--- config.mk ---
export PLATFORM = asap7
export DESIGN_NAME = spi_slave_flat
export DESIGN_NICKNAME = d
export VERILOG_FILES = /design/src/rtl/spi_pkg.sv /design/src/rtl/spi_slave_if.sv /design/src/rtl/spi_shift_reg.sv /design/src/rtl/spi_slave.sv /design/src/flat_wrapper.sv
export SDC_FILE = /design/constraint.sdc
export NUM_CORES = 1
export LEC_CHECK = 0
export ABC_AREA = 1
export BUFFER_PORTS_ARGS = -buffer_cell BUFx2_ASAP7_75t_R
export CAP_MARGIN = 5
export CORE_AREA = 1 1 9.2 9.4
export CORNER = TC
export DETAILED_ROUTE_END_ITERATION = 8
export DIE_AREA = 0 0 10.2 10.4
export GPL_TIMING_DRIVEN = 0
export SLEW_MARGIN = 40
export SYNTH_ARGS = -nofsm -noshare
export SYNTH_HDL_FRONTEND = slang
export SYNTH_SLANG_ARGS = --single-unit
--- constraint.sdc ---
# times in ps, capacitances in fF
create_clock -name clk -period 220 [get_ports clk]
set_input_delay 0 -clock clk [delete_from_list [all_inputs] [get_ports clk]]
set_output_delay 0 -clock clk [all_outputs]
set_load 0.5 [all_outputs]
--- src/rtl/spi_pkg.sv ---
`default_nettype none
// +----------------------------------------------------------------------+
// | spi_pkg : shared SPI word width and slave FSM state encoding          |
// | Revision: 1.0                                                         |
// +----------------------------------------------------------------------+
package spi_pkg;

  localparam int SPI_DATA_W = 8;

  typedef enum logic [0:0] {
    ST_IDLE  = 1'b0,
    ST_SHIFT = 1'b1
  } spi_state_e;

endpackage
`default_nettype wire

--- src/rtl/spi_slave_if.sv ---
`default_nettype none
// +----------------------------------------------------------------------+
// | spi_slave_if : SPI serial pins plus word-level tx/rx handshake        |
// | Revision: 1.0                                                         |
// +----------------------------------------------------------------------+
interface spi_slave_if
  import spi_pkg::*;
#(
  parameter int DATA_W = SPI_DATA_W
) ();

  logic              ss;
  logic              MOSI;
  logic              MISO;
  logic [DATA_W-1:0] tx_data;
  logic              tx_load;
  logic              tx_ready;
  logic [DATA_W-1:0] rx_data;
  logic              rx_valid;
  logic              abort;

  modport slave (
    input  ss, MOSI, tx_data, tx_load,
    output MISO, tx_ready, rx_data, rx_valid, abort
  );

  modport master (
    output ss, MOSI, tx_data, tx_load,
    input  MISO, tx_ready, rx_data, rx_valid, abort
  );

endinterface
`default_nettype wire

--- src/rtl/spi_shift_reg.sv ---
`default_nettype none
// +----------------------------------------------------------------------+
// | spi_shift_reg : MSB-first shift register with parallel load           |
// | Revision: 1.0                                                         |
// +----------------------------------------------------------------------+
module spi_shift_reg #(
  parameter int WIDTH = 8
) (
  input  wire logic             clk,
  input  wire logic             rst_n,
  input  wire logic             load_i,
  input  wire logic [WIDTH-1:0] load_data_i,
  input  wire logic             shift_i,
  input  wire logic             serial_i,
  output logic      [WIDTH-1:0] q_o,
  output logic                  serial_o
);

  logic [WIDTH-1:0] data_q;
  logic [WIDTH-1:0] data_d;

  // Parallel load takes priority over shifting on the same edge.
  always_comb begin
    data_d = data_q;
    if (load_i) begin
      data_d = load_data_i;
    end else if (shift_i) begin
      data_d = {data_q[WIDTH-2:0], serial_i};
    end
  end

  always_ff @(posedge clk or negedge rst_n) begin
    if (!rst_n) begin
      data_q <= '0;
    end else begin
      data_q <= data_d;
    end
  end

  assign q_o      = data_q;
  assign serial_o = data_q[WIDTH-1];

endmodule
`default_nettype wire

--- src/rtl/spi_slave.sv ---
`default_nettype none
// +----------------------------------------------------------------------+
// | spi_slave : clk-synchronous SPI slave, one bit per clk while ss=0     |
// | Revision: 1.0                                                         |
// +----------------------------------------------------------------------+
module spi_slave
  import spi_pkg::*;
#(
  parameter int DATA_W = SPI_DATA_W
) (
  input wire logic   clk,
  input wire logic   rst_n,
  spi_slave_if.slave bus
);

  localparam int              CNT_W  = (DATA_W > 2) ? $clog2(DATA_W) : 1;
  localparam logic [CNT_W-1:0] C_LAST = CNT_W'(DATA_W - 1);

  spi_state_e        state_q, state_d;
  logic [CNT_W-1:0]  bit_cnt_q, bit_cnt_d;
  logic [DATA_W-1:0] rx_data_q, rx_data_d;
  logic              rx_valid_q, rx_valid_d;
  logic              abort_q, abort_d;
  logic [DATA_W-1:0] buf_q, buf_d;
  logic              full_q, full_d;

  logic              w_active;
  logic              w_first;
  logic              w_last;
  logic [DATA_W-1:0] w_rx_q;
  logic              w_rx_serial;
  logic [DATA_W-1:0] w_tx_q;
  logic              w_tx_serial;
  logic [DATA_W-1:0] w_tx_seed;
  logic              w_unused;

  assign w_active = !bus.ss;
  assign w_first  = (bit_cnt_q == '0);
  assign w_last   = (bit_cnt_q == C_LAST);

  always_comb begin
    state_d    = state_q;
    bit_cnt_d  = bit_cnt_q;
    rx_data_d  = rx_data_q;
    rx_valid_d = 1'b0;
    abort_d    = 1'b0;
    case (state_q)
      ST_IDLE: begin
        if (w_active) begin
          state_d = ST_SHIFT;
        end
      end
      ST_SHIFT: begin
        if (!w_active) begin
          state_d = ST_IDLE;
          abort_d = !w_first;
        end
      end
      default: state_d = ST_IDLE;
    endcase
    if (w_active) begin
      if (w_last) begin
        bit_cnt_d  = '0;
        rx_data_d  = {w_rx_q[DATA_W-2:0], bus.MOSI};
        rx_valid_d = 1'b1;
      end else begin
        bit_cnt_d = bit_cnt_q + CNT_W'(1);
      end
    end else begin
      bit_cnt_d = '0;
    end
  end

  // A word boundary always drains the buffer; a load only lands when it was empty.
  always_comb begin
    buf_d  = buf_q;
    full_d = full_q;
    if (w_active && w_first) begin
      full_d = 1'b0;
    end
    if (bus.tx_load && !full_q) begin
      buf_d  = bus.tx_data;
      full_d = 1'b1;
    end
  end

  always_ff @(posedge clk or negedge rst_n) begin
    if (!rst_n) begin
      state_q    <= ST_IDLE;
      bit_cnt_q  <= '0;
      rx_data_q  <= '0;
      rx_valid_q <= 1'b0;
      abort_q    <= 1'b0;
      buf_q      <= '0;
      full_q     <= 1'b0;
    end else begin
      state_q    <= state_d;
      bit_cnt_q  <= bit_cnt_d;
      rx_data_q  <= rx_data_d;
      rx_valid_q <= rx_valid_d;
      abort_q    <= abort_d;
      buf_q      <= buf_d;
      full_q     <= full_d;
    end
  end

  spi_shift_reg #(.WIDTH(DATA_W)) u_rx_sr (
    .clk         (clk),
    .rst_n       (rst_n),
    .load_i      (1'b0),
    .load_data_i ('0),
    .shift_i     (w_active),
    .serial_i    (bus.MOSI),
    .q_o         (w_rx_q),
    .serial_o    (w_rx_serial)
  );

  // The MSB goes out directly from the buffer on the first bit, so the shifter keeps the rest.
  assign w_tx_seed = full_q ? {buf_q[DATA_W-2:0], 1'b0} : '0;

  spi_shift_reg #(.WIDTH(DATA_W)) u_tx_sr (
    .clk         (clk),
    .rst_n       (rst_n),
    .load_i      (w_active && w_first),
    .load_data_i (w_tx_seed),
    .shift_i     (w_active),
    .serial_i    (1'b0),
    .q_o         (w_tx_q),
    .serial_o    (w_tx_serial)
  );

  assign bus.MISO     = !w_active ? 1'b0 :
                        (w_first ? (full_q & buf_q[DATA_W-1]) : w_tx_serial);
  assign bus.tx_ready = !full_q;
  assign bus.rx_data  = rx_data_q;
  assign bus.rx_valid = rx_valid_q;
  assign bus.abort    = abort_q;

  assign w_unused = ^{w_rx_q[DATA_W-1], w_rx_serial, w_tx_q};

endmodule
`default_nettype wire

--- src/flat_wrapper.sv ---
// flat-port wrapper written by rule: the top's interface ports become plain ports
module spi_slave_flat import spi_pkg::*;
#(
  parameter int DATA_W = SPI_DATA_W
)
  (clk, rst_n, bus_ss, bus_MOSI, bus_tx_data, bus_tx_load, bus_MISO, bus_tx_ready, bus_rx_data, bus_rx_valid, bus_abort);
  spi_slave_if #(.DATA_W(DATA_W)) bus_i ();
  input wire logic clk;
  input wire logic rst_n;
  input wire logic [$bits(bus_i.ss)-1:0] bus_ss;
  input wire logic [$bits(bus_i.MOSI)-1:0] bus_MOSI;
  input wire logic [$bits(bus_i.tx_data)-1:0] bus_tx_data;
  input wire logic [$bits(bus_i.tx_load)-1:0] bus_tx_load;
  output wire logic [$bits(bus_i.MISO)-1:0] bus_MISO;
  output wire logic [$bits(bus_i.tx_ready)-1:0] bus_tx_ready;
  output wire logic [$bits(bus_i.rx_data)-1:0] bus_rx_data;
  output wire logic [$bits(bus_i.rx_valid)-1:0] bus_rx_valid;
  output wire logic [$bits(bus_i.abort)-1:0] bus_abort;
  assign bus_i.ss = bus_ss;
  assign bus_i.MOSI = bus_MOSI;
  assign bus_i.tx_data = bus_tx_data;
  assign bus_i.tx_load = bus_tx_load;
  assign bus_MISO = bus_i.MISO;
  assign bus_tx_ready = bus_i.tx_ready;
  assign bus_rx_data = bus_i.rx_data;
  assign bus_rx_valid = bus_i.rx_valid;
  assign bus_abort = bus_i.abort;
  spi_slave #(.DATA_W(DATA_W)) u_core (.clk(clk), .rst_n(rst_n), .bus(bus_i));
endmodule
# Yosys cells after proc, flatten, opt, wreduce, memory -nomap -nowiden
# Cells that the tools add are included.
[totals] regBits=38 input_bits=13 output_inout_bits=12 elab_cells=36
[op_classes] add_sub_neg=1 eq_ne=2 muxes=14 bitwise=2 reduce_logical=8
[ops] operator="8-bit 2-to-1 mux" n=3
[ops] operator="1-bit 2-to-1 mux" n=9
[ops] operator="3-bit 2-to-1 mux" n=2
[ops] operator="3-bit by 1-bit adder with 3-bit output, second input constant" n=1
[ops] operator="3-bit == test, second input constant" n=1
[ops] operator="1-bit zero test" n=3
[ops] operator="3-bit zero test" n=1
[ops] operator="1-bit logical AND" n=2
[ops] operator="2-bit by 1-bit != test with 1-bit output, second input constant" n=1
[ops] operator="2-bit AND reduction" n=1
[ops] operator="2-bit nonzero test" n=1
[ops] operator="1-bit bitwise AND" n=1
[ops] operator="1-bit inverter" n=1

# Logic depth before layout (Yosys ltp)
# Gate-level depths: netlist of run 1.
[depth] depth_word=4 depth_mapped=5 ltp_nobuf=5

# By module
# A second synthesis of run 1 with hierarchy kept.
[hier_totals] cells_unflattened=224 hier_area_um2=32.863
[by_module_without_submodules] module="spi_slave" instances=1 cells_each=112 area_per_inst_um2=17.525
[by_module_without_submodules] module="spi_shift_reg" instances=2 cells_each=56 area_per_inst_um2=7.669

# Worst setup path before layout of run 1
# OpenSTA, ideal clock, no wires.
[synth_timing] kind="reg-to-reg" startpoint="register u_core.bit_cnt_q[2]" endpoint="register u_core.u_tx_sr.data_q[3] (netlist: u_core.u_tx_sr.q_o[3])" setup_time_ps=23.4 arrival_ps=192.0 required_ps=196.6 slack_ps=4.6 stages_incl_launch_ff=5 path_buffers=1 synth_period_minus_slack_ps=215.4 cell_sequence="DFFASRHQNx1 NAND3x1 BUFx4f NOR2x1 OAI21x1"
[synth_between] elab_chain_len=3
[synth_lines] item="from (decl)" line="spi_slave.sv:20" rtl="logic [CNT_W-1:0] bit_cnt_q, bit_cnt_d;"
[synth_lines] item="from (signal assigned)" line="spi_slave.sv:98" rtl="bit_cnt_q <= bit_cnt_d;"
[synth_lines] item="3-bit zero test (*)" line="spi_slave.sv:38" rtl="assign w_first = (bit_cnt_q == '0);"
[synth_lines] item="1-bit logical AND (*)" line="spi_slave.sv:124" rtl=".load_i (w_active && w_first),"
[synth_lines] item="2-bit by 1-bit != test with 1-bit output (no source line) / 8-bit 2-to-1 mux (equally long branches)"
[synth_lines] item="to (signal assigned)" line="spi_shift_reg.sv:36" rtl="data_q <= data_d;"
[synth_lines] item="to (decl)" line="spi_shift_reg.sv:19" rtl="logic [WIDTH-1:0] data_q;"
# Every way passes the cells marked *; elsewhere a longest branch is shown, timed or not.
# A chain may end at the register's enable or synchronous reset.

# Worst setup path in the final report of run 1
[layout_timing] startpoint="register u_core.bit_cnt_q[0]" endpoint="output bus_MISO"
[layout_between] elab_chain_len=3
[layout_lines] item="3-bit zero test" line="spi_slave.sv:38"
[layout_lines] item="1-bit 2-to-1 mux" line="spi_slave.sv:133" rtl="(w_first ? (full_q & buf_q[DATA_W-1]) : w_tx_serial);"
[layout_lines] item="1-bit 2-to-1 mux" line="spi_slave.sv:132" rtl="assign bus.MISO = !w_active ? 1'b0 :"
[layout_lines] item="to (decl)" line="flat_wrapper.sv:14" rtl="output wire logic [$bits(bus_i.MISO)-1:0] bus_MISO;"
# No other way between the ends.

==> impl_metrics.json, run 1 <==
{
  "port_buffers": 23,
  "worst_path_dominant_cell_family": "flip-flops",
  "period_share": 1.01,
  "antenna_cells": 0,
  "seq_area_frac_synth": 0.547,
  "crit_slowest_cell": "DFFASRHQNx1",
  "syn_inst": 163,
  "syn_area_per_cell_sq_um": 0.157,
  "hp-class": "in -> async",
  "synthAdderAreaFrac": 0,
  "fin_setup_tns_ps": -1.28,
  "clk_path_buf_depth": 2,
  "io-pin-count": 25,
  "grt_pass1_wl_microns": 727,
  "fill_cells": 381,
  "rr_worst_depth": 5,
  "drt_iter0_markers": 17,
  "postLayoutCoreUtil": 0.521,
  "cts_root_buf": "BUFx2",
  "cts_buffers": 5,
  "synth_comb_area_leader": "compound AO/OA/AOI/OAI gates",
  "synth-main-ff-cell": "DFFASRHQNx1",
  "path_cells": "NAND3x1 -> BUFx6f -> OAI21x1 -> AOI21x1 -> BUFx3",
  "crit_fanout": 4,
  "via_per_inst": 4.98,
  "wl_microns": 416,
  "tightestPinTransition_ps": 170,
  "maxCapViolCount": 0,
  "drc": 0,
  "grt_usage": 0.0539,
  "slew_viol_final": 0,
  "rsz0062_at_grt": "true",
  "layout_min_cycle_time_ps": 221,
  "drive_above_1_share": 0.349,
  "cts_tree": "built",
  "gp_congestion": 0.522,
  "synth-async-reset-ratio": 1.00,
  "dpl-instance-area_sq_um": 30.6,
  "synth_cell_types": 22,
  "crit_type": "reg -> out",
  "synth_common_cells": "DFFASRHQNx1, OAI21x1, NOR2x1",
  "synth.area.top_cells": "DFFASRHQNx1, OAI21x1, NOR2x1",
  "fp.dieH_microns": 10.4,
  "grt_pass1_vias": 1677,
  "setup_viol": 1,
  "cts.sinks": 37,
  "p_per_area_nw_per_um2": 16400,
  "end_kind": "output port",
  "finalHoldViolations": 2,
  "p_leak_nw": 21.5,
  "wl_per_cell_microns": 1.26,
  "synth.most_common_cell": "DFFASRHQNx1",
  "relSlewSlack": 0.468,
  "row_count": 30,
  "final_nets": 282,
  "area_growth_pct": 34.1,
  "required_ps": 220,
  "wl_m3_microns": 203,
  "synthXorXnorAreaFrac": 0,
  "finClkSkew_ps": 4.56,
  "seqCellArea_sq_um": 14.0,
  "yosys_warnings": 1,
  "vias": 1637,
  "synth-compound-area-share": 0.196,
  "start_util": 0.388,
  "hold_ws_ps": -0.896,
  "fmax_ghz": 4.52,
  "path_clk_slew_ps": 30,
  "vdd_drop_max_mv": 3.59,
  "reg2reg_to": "u_core.buf_q[1]",
  "yosysTopAreaCell": "DFFASRHQNx1",
  "worstSkewPairLatency_ps": 51,
  "violations": "negative hold slack, negative setup slack",
  "hpwlAfterDp_microns": 288,
  "wl_m4_microns": 29,
  "grt_max_degree": 38,
  "status": "finished with violations",
  "r2r-start": "u_core.full_q",
  "crit_buf_inv": 2,
  "ant_nets": 0,
  "design_area_sq_um": 34.4,
  "multi_input_area_sq_um": 9.70,
  "overflow": 0,
  "core_sq_um": 66.0,
  "crit_arrival_ps": 221,
  "synth-simple-area-share": 0.182,
  "rrSetupSlack_ps": 10,
  "setup_ws_ps": -1.28,
  "critPathMaxStageDelay_ps": 70,
  "m2_length_microns": 166,
  "die_width_microns": 10.2,
  "synth.top_cell.area_share": 0.547,
  "synth_area_sq_um": 25.6,
  "cts-htree-levels": 2,
  "synth-seq-cells": 37,
  "dr.pass1.iters": 4,
  "crit_path_start_kind": "flop",
  "stdcell_count": 329,
  "dieArea_sq_um": 106,
  "placed_cells": 282
}
==> cell families after synthesis <==
group	Yosys count
other cells	1
compound gates	47
simple gates	50
buf+inv	28
flops	37
==> tightest hold or removal path: stages <==
cell,delay (ps)
BUFx2,13
BUFx2,15
BUFx2,65
==> state kept, by name, summed over array words and instances (netlist names) <==
signal and flops:
u_core.bus.abort 1, u_core.bit_cnt_q 3, u_core.buf_q 8, u_core.bus.rx_valid 1, u_core.bus.rx_data 8, u_core.state_q 1, u_core.full_q 1, u_core.u_rx_sr.q_o 7
u_core.u_tx_sr.q_o 7
==> report_power, final <==
group	switching, mW	internal, mW	total [mW]	leakage [nW]
clock	0.0598	0.0429	0.103	0.648
sequential	0.0346	0.225	0.260	6.20
combinational	0.0965	0.104	0.201	14.6
==> cell usage in the layout (no fill, tap or decap) <==
| cell | netlist | layout |
|---|---|---|
| OR2x2 | 5 | 5 |
| NOR2x1 | 27 | 27 |
| INVx6 | 1 | 1 |
| AND3x1 | 3 | 3 |
| NAND3x1 | 1 | 1 |
| TIEHIx1 | 1 | 37 |
| BUFx6f | 2 | 4 |
| OAI21x1 | 30 | 30 |
| INVx8 | 1 | 1 |
| DFFASRHQNx1 | 37 | 37 |
| INVx2 | 1 | 1 |
| BUFx8 | 0 | 1 |
| INVx1 | 18 | 18 |
| AND2x2 | 5 | 5 |
| NOR2x2 | 2 | 2 |
| AOI21x1 | 1 | 1 |
| BUFx4f | 2 | 1 |
| NAND2x1 | 5 | 5 |
| BUFx3 | 2 | 9 |
| AO21x1 | 16 | 16 |
| BUFx2 | 1 | 62 |
| AND2x4 | 1 | 1 |
| NAND2x2 | 1 | 1 |
==> what timing repair did <==
action | 4_1_cts | 5_1_grt
setup buffers | 6 | 1
gates resized for setup | 2 | 0
pin swaps | 2 | 2
hold buffers | 33 | 0
endpoints found under the hold margin | 68 | 0
setup endpoints to repair | 8 | 8
cloned | 0 | 0
==> cell type report <==
cell class,count,area share
sequential,37,0.408
tap,60,0.0509
inverter,21,0.0322
tie,37,0.0471
multi-input combinational,97,0.282
buffer,7,0.0233
clock buffer,7,0.0178
timing repair buffer,63,0.139
==> per-layer routing <==
layer / global-route usage / share of wire
M2: 0.117 / 0.40
M3: 0.105 / 0.49
M4: 0.0244 / 0.070
M5: 0.0192 / 0.038
M6: 0 / 0
M7: 0 / 0
==> metrics by stage <==
step / total power [mW] / setup WS, ps
6_report: 0.563 / -1.28
5_1_grt: 0.588 / -13.0
4_1_cts: 0.567 / -3.81
3_5_place_dp: 0.435 / -13.5
3_3_place_gp: 0.434 / -12.3
2_1_floorplan: 0.404 / 4.62
==> how the worst max path moves through the flow <==
stage	slack, ps	from	cells past startpoint	to
floorplan	5	u_core.bit_cnt_q[2]	4	u_core.u_tx_sr.q_o[3]
global placement	-12	u_core.bit_cnt_q[2]	4	u_core.u_tx_sr.q_o[3]
detailed placement	-14	u_core.bit_cnt_q[2]	4	u_core.u_tx_sr.q_o[6]
CTS	-4	u_core.bit_cnt_q[0]	5	bus_MISO
global route	-13	u_core.bit_cnt_q[2]	5	bus_MISO
finish	-1	u_core.bit_cnt_q[0]	5	bus_MISO
Note: power is estimated with default switching activity, not from simulation.
==> run 2: changes to the inputs <==
--- a/config.mk
+++ b/config.mk
@@ -5,13 +5,12 @@
 export SDC_FILE = /design/constraint.sdc
 export NUM_CORES = 1
 export LEC_CHECK = 0
-export ABC_AREA = 1
 export BUFFER_PORTS_ARGS = -buffer_cell BUFx2_ASAP7_75t_R
 export CAP_MARGIN = 5
-export CORE_AREA = 1 1 9.2 9.4
+export CORE_AREA = 1 1 9 9.2
 export CORNER = TC
 export DETAILED_ROUTE_END_ITERATION = 8
-export DIE_AREA = 0 0 10.2 10.4
+export DIE_AREA = 0 0 10 10.2
 export GPL_TIMING_DRIVEN = 0
 export SLEW_MARGIN = 40
 export SYNTH_ARGS = -nofsm -noshare
==> impl_metrics.json, run 2 <==
{
  "status": "finished with violations",
  "violations": "negative hold slack, negative setup slack",
  "maxCapViolCount": 0,
  "yosysTopAreaCell": "DFFASRHQNx1",
  "yosys_warnings": 1,
  "vdd_drop_max_mv": 3.79,
  "crit_path_start_kind": "flop",
  "syn_area_per_cell_sq_um": 0.160,
  "cts.sinks": 37,
  "synth_cell_types": 22,
  "drive_above_1_share": 0.449,
  "grt_max_degree": 38,
  "mostFrequentLayoutCell": "BUFx2",
  "via_per_inst": 5.06,
  "grt_use_m2": 0.109,
  "synth.top_cell.area_share": 0.565,
  "finClkSkew_ps": 6.61,
  "row_count": 30,
  "crit_fanout": 9,
  "fmax_ghz": 4.46,
  "synth_common_cells": "DFFASRHQNx1, INVx1, OA21x2",
  "final_cell_mix": "BUFx2, DFFASRHQNx1, TIEHIx1",
  "period_share": 1.02,
  "crit_type": "reg -> reg",
  "synth.area.top_cells": "DFFASRHQNx1, OA21x2, NAND2x1",
  "dpl-instance-area_sq_um": 29.9,
  "rsz0062_at_grt": "true",
  "wl_m4_microns": 28,
  "design_area_sq_um": 34.0,
  "antenna_cells": 0,
  "start_util": 0.386,
  "crit_buf_inv": 2,
  "tightestPinTransition_ps": 162,
  "core_sq_um": 64.3,
  "slew_viol_final": 0,
  "hold_ws_ps": -1.06,
  "cts_buffers": 5,
  "top_usage_layer": "M2",
  "drt_iter0_markers": 42,
  "crit_arrival_ps": 262,
  "area_growth_pct": 36.9,
  "synth.most_common_cell": "DFFASRHQNx1",
  "cts_root_buf": "BUFx2",
  "path_cells": "BUFx3 -> OR4x1 -> BUFx6f -> AND2x2 -> AOI21x1",
  "overflow": 0,
  "rr_worst_depth": 5,
  "worst_path_dominant_cell_family": "flip-flops",
  "hpwlAfterDp_microns": 271,
  "io-pin-count": 25,
  "relSlewSlack": 0.493,
  "end_kind": "flop",
  "setup_viol": 8,
  "reg2reg_to": "u_core.bus.rx_data[4]",
  "p_leak_nw": 23.2,
  "critPathMaxStageDelay_ps": 77,
  "vias": 1653,
  "layout_min_cycle_time_ps": 224,
  "dr.pass1.iters": 2,
  "required_ps": 257,
  "synth-seq-cells": 37,
  "crit_slowest_cell": "DFFASRHQNx1",
  "grt_usage": 0.0525,
  "cts-htree-levels": 2,
  "finalPower_uw": 601,
  "globalRoutem4Util": 0.0224,
  "final_nets": 279,
  "path_clk_slew_ps": 40,
  "ant_nets": 0,
  "dieArea_sq_um": 102,
  "worstSkewPairLatency_ps": 55,
  "port_buffers": 24,
  "gp_congestion": 0.493,
  "fp.dieH_microns": 10.2,
  "p_per_area_nw_per_um2": 17700,
  "wl_microns": 404,
  "r2r-start": "u_core.bit_cnt_q[1]",
  "use_m3": 0.105,
  "hp-class": "in -> async",
  "grt_pass1_wl_microns": 659,
  "cts_tree": "built",
  "die_width_microns": 10,
  "synth-main-ff-cell": "DFFASRHQNx1",
  "clk_path_buf_depth": 2,
  "m2_length_microns": 153,
  "synth_area_sq_um": 24.8,
  "synth-async-reset-ratio": 1.00,
  "finalHoldViolations": 4,
  "seq_area_frac_synth": 0.565,
  "fin_setup_tns_ps": -28.0,
  "wl_per_cell_microns": 1.24,
  "grt_pass1_vias": 1514,
  "wl_m3_microns": 209,
  "rrSetupSlack_ps": -4,
  "setup_ws_ps": -4.36,
  "drc": 0,
  "syn_inst": 155
}
==> run 2: cell count changes after synthesis, moves of 3 or more <==
cell | previous run | this run
AO21x1 | 16 | 1
OR3x1 | 0 | 7
OA21x2 | 0 | 17
AOI21x1 | 1 | 6
AO221x1 | 0 | 6
OAI21x1 | 30 | 2
AND2x2 | 5 | 9
INVx1 | 18 | 21
NAND2x1 | 5 | 14
NOR2x1 | 27 | 13
==> run 2: cell families after synthesis <==
family,after synthesis,share of synthesized area
other cells,1,0.00176
xor+xnor,2,0.0129
buf+inv,30,0.0757
flops,37,0.565
compound gates,32,0.146
simple gates,53,0.198
==> run 2: how the worst max path moves through the flow <==
stage,start,endpoint,slack (ps),cells after the start
detailed placement,u_core.bit_cnt_q[0],u_core.bus.rx_data[2],6,4
floorplan,u_core.bit_cnt_q[0],u_core.bus.rx_data[6],16,4
CTS,u_core.bit_cnt_q[0],u_core.bus.rx_data[4],-5,5
global route,u_core.bit_cnt_q[1],u_core.bus.rx_data[6],-11,5
global placement,u_core.bit_cnt_q[0],u_core.bus.rx_data[2],7,4
finish,u_core.bit_cnt_q[1],u_core.bus.rx_data[4],-4,5
==> run 2: stage by stage <==
step / util / hold WS [ps] / setup slack (ps) / std cells
CTS: 0.518 / 2.70 / -4.54 / 320
global placement: 0.465 / 26.3 / 7.41 / 275
detailed placement: 0.465 / 26.7 / 6.20 / 275
finish: 0.529 / -1.06 / -4.36 / 327
floorplan: - / -21.2 / 16.1 / 191
global route: 0.529 / 2.65 / -11.1 / 327
==> run 2: what timing repair did <==
action,CTS,global route
setup buffers,6,7
endpoints found under the hold margin,52,0
gates resized for setup,0,2
hold buffers,32,0
setup endpoints to repair,1,11
pin swaps,2,1
==> run 2: layout make-up <==
class | count | area, sq um
repair buffers | 69 | 5.26
fillers | 358 | 30.3
well taps | 60 | 1.75
multi-input cells | 87 | 8.88
flip-flops and latches | 37 | 14.0
clock inverters | 2 | 0.146
tie cells | 37 | 1.62
inverters | 22 | 1.04
plain buffers | 7 | 0.700
clock buffers | 6 | 0.569
==> run 2: layer usage <==
layer  share of wire  vias up
M6                 0        0
M7                 0        -
M1                 -      674
M4             0.069       17
M5             0.030        0
M2              0.38      898
M3              0.52       64
==> run 2: where the power goes <==
group | leakage (nW) | internal, mW | switching [mW]
clock network | 0.801 | 0.0459 | 0.0679
registers | 6.58 | 0.248 | 0.0367
logic | 15.8 | 0.117 | 0.0851
==> run 2: worst register-to-register path, delay by kind of cell, from the launching register on <==
| kind | cells | stage delay (ps) |
|---|---|---|
| flip-flops | 1 | 77 |
| buffers and inverters | 2 | 53 |
| AO/OA/AOI/OAI | 1 | 11 |
| AND/OR/NAND/NOR | 2 | 67 |
==> run 3: changes to the inputs <==
--- a/config.mk
+++ b/config.mk
@@ -7,10 +7,10 @@
 export LEC_CHECK = 0
 export BUFFER_PORTS_ARGS = -buffer_cell BUFx2_ASAP7_75t_R
 export CAP_MARGIN = 5
-export CORE_AREA = 1 1 9 9.2
+export CORE_AREA = 1 1 11.3 7.5
 export CORNER = TC
 export DETAILED_ROUTE_END_ITERATION = 8
-export DIE_AREA = 0 0 10 10.2
+export DIE_AREA = 0 0 12.3 8.5
 export GPL_TIMING_DRIVEN = 0
 export SLEW_MARGIN = 40
 export SYNTH_ARGS = -nofsm -noshare
==> impl_metrics.json, run 3 (same netlist as run 2, synthesis figures left out) <==
{
  "layout_min_cycle_time_ps": 223,
  "slew_viol_final": 0,
  "crit_arrival_ps": 257,
  "drive_above_1_share": 0.441,
  "r2r-start": "u_core.bit_cnt_q[1]",
  "crit_end": "u_core.bus.rx_data[7]",
  "crit_type": "reg -> reg",
  "setup_viol": 2,
  "p_sw_frac": 0.315,
  "fp.dieH_microns": 8.50,
  "drt_iter0_markers": 34,
  "p_int_uw": 396,
  "wl_per_cell_microns": 1.35,
  "setup_ws_ps": -2.57,
  "row_count": 23,
  "pwr-share-seq": 0.495,
  "finalHoldViolations": 0,
  "grt_max_degree": 38,
  "mostFrequentLayoutCell": "BUFx2",
  "placed_cells": 261,
  "grt_pass1_wl_microns": 698,
  "vias": 1633,
  "switchingPower_uw": 182,
  "vdd_drop_max_mv": 7.45,
  "grt_usage": 0.0540,
  "core_sq_um": 63.7,
  "area_growth_pct": 33.7,
  "end_kind": "flop",
  "p_leak_nw": 23.0,
  "crit_fanout": 9,
  "path_cells": "BUFx3 -> OR4x1 -> BUFx6f -> AND2x2 -> AOI21x1",
  "tightestPinTransition_ps": 155,
  "drc": 0,
  "fin_setup_tns_ps": -4.73,
  "crit_slowest_cell": "DFFASRHQNx1",
  "rrSetupSlack_ps": -3,
  "port_buffers": 24,
  "final_nets": 276,
  "cts_root_buf": "BUFx2",
  "rsz0062_at_grt": "true",
  "die_width_microns": 12.3,
  "overflow": 0,
  "crit_path_start_kind": "flop",
  "start_util": 0.390,
  "hpwlAfterDp_microns": 281,
  "worstSkewPairLatency_ps": 51,
  "antenna_cells": 0,
  "finClkSkew_ps": 4.29,
  "via_per_inst": 5.28,
  "reg2reg_to": "u_core.bus.rx_data[7]",
  "startpoint": "u_core.bit_cnt_q[1]",
  "period_share": 1.01,
  "cts.sinks": 37,
  "violations": "negative setup slack",
  "wl_microns": 416,
  "path_clk_slew_ps": 31,
  "hp-class": "in -> reg",
  "ant_nets": 0,
  "critPathMaxStageDelay_ps": 76,
  "io-pin-count": 25,
  "p_per_area_nw_per_um2": 17400,
  "dr.pass1.iters": 2,
  "cts-htree-levels": 2,
  "clkPwrFrac": 0.181,
  "required_ps": 254,
  "status": "finished with violations",
  "stdcell_count": 309,
  "grt_pass1_vias": 1548,
  "cts_buffers": 5,
  "final_cell_mix": "BUFx2, DFFASRHQNx1, TIEHIx1",
  "dieArea_sq_um": 105,
  "combPwrFrac": 0.324,
  "clk_path_buf_depth": 2,
  "gp_congestion": 0.493,
  "maxCapViolCount": 0,
  "rr_worst_depth": 5,
  "cts_tree": "built",
  "hold_start": "bus_ss",
  "fmax_ghz": 4.49,
  "relSlewSlack": 0.517
}
[run 3: cell types whose count changed in the layout (fill, tap and decap cells not counted)]
cell | before | now
BUFx10 | 1 | 0
BUFx3 | 16 | 15
BUFx4f | 1 | 0
BUFx8 | 0 | 1
INVx3 | 2 | 0
[run 3: what timing repair did]
| action | 4_1_cts | 5_1_grt |
|---|---|---|
| endpoints found under the setup margin | 1 | 9 |
| gates resized for setup | 0 | 1 |
| hold buffers | 31 | 0 |
| hold endpoints to repair | 51 | 0 |
| setup buffers | 6 | 5 |
| pin swaps | 2 | 0 |
[run 3: stage by stage]
stage               hold WS [ps]   util  setup slack, ps  cell area, sq um  power [mW]
finish                      2.30  0.521            -2.57              33.2       0.578
detailed placement          25.9  0.463             5.34              29.5       0.465
CTS                         1.15  0.514            -5.15              32.7       0.579
global route                2.76  0.521            -7.73              33.2       0.599
global placement            25.7  0.463             6.60              29.5       0.463
floorplan                  -21.2      -             16.1              26.4       0.431
[run 3: final cells by class]
cell class                 count  area, sq um
buffer                         7        0.700
clock buffer                   7        0.612
fill                         366         30.5
inverter                      22         1.04
multi-input combinational     87         8.88
sequential                    37         14.0
tap                           46         1.34
tie                           37         1.62
timing repair buffer          66         4.99
[run 3: per-layer routing]
metal	track usage	routed length, microns	vias up
M6	0	0	0
M7	0	0	-
M4	0.0257	30	18
M5	0.0161	14	0
M3	0.0960	176	45
M1	-	-	667
M2	0.128	194	903
[run 3: critical path, delay by kind of cell, from the launching register on]
kind / cells / cell delay [ps]
AOI/OAI and AO/OA: 1 / 11
DFF: 1 / 76
buffers and inverters: 2 / 52
and+or+nand+nor: 2 / 64
[run 3: worst min-delay path by stage]
stage | end | slack (ps) | cells past startpoint
2_1_floorplan | u_core.bit_cnt_q[0] | -21 | 0
3_3_place_gp | u_core.u_rx_sr.q_o[0] | 26 | 2
3_5_place_dp | u_core.u_rx_sr.q_o[0] | 26 | 2
4_1_cts | u_core.u_rx_sr.q_o[2] | 1 | 5
5_1_grt | u_core.u_rx_sr.q_o[2] | 3 | 5
6_report | u_core.u_rx_sr.q_o[2] | 2 | 5
[run 3: power groups by stage]
stage                     Clock (mW)  Sequential [mW]  Combinational [mW]
after floorplan                    0            0.287               0.143
after global placement             0            0.293               0.171
after detailed placement           0            0.293               0.172
after CTS                      0.107            0.286               0.186
after global routing           0.112            0.289               0.197
final                          0.104            0.286               0.187
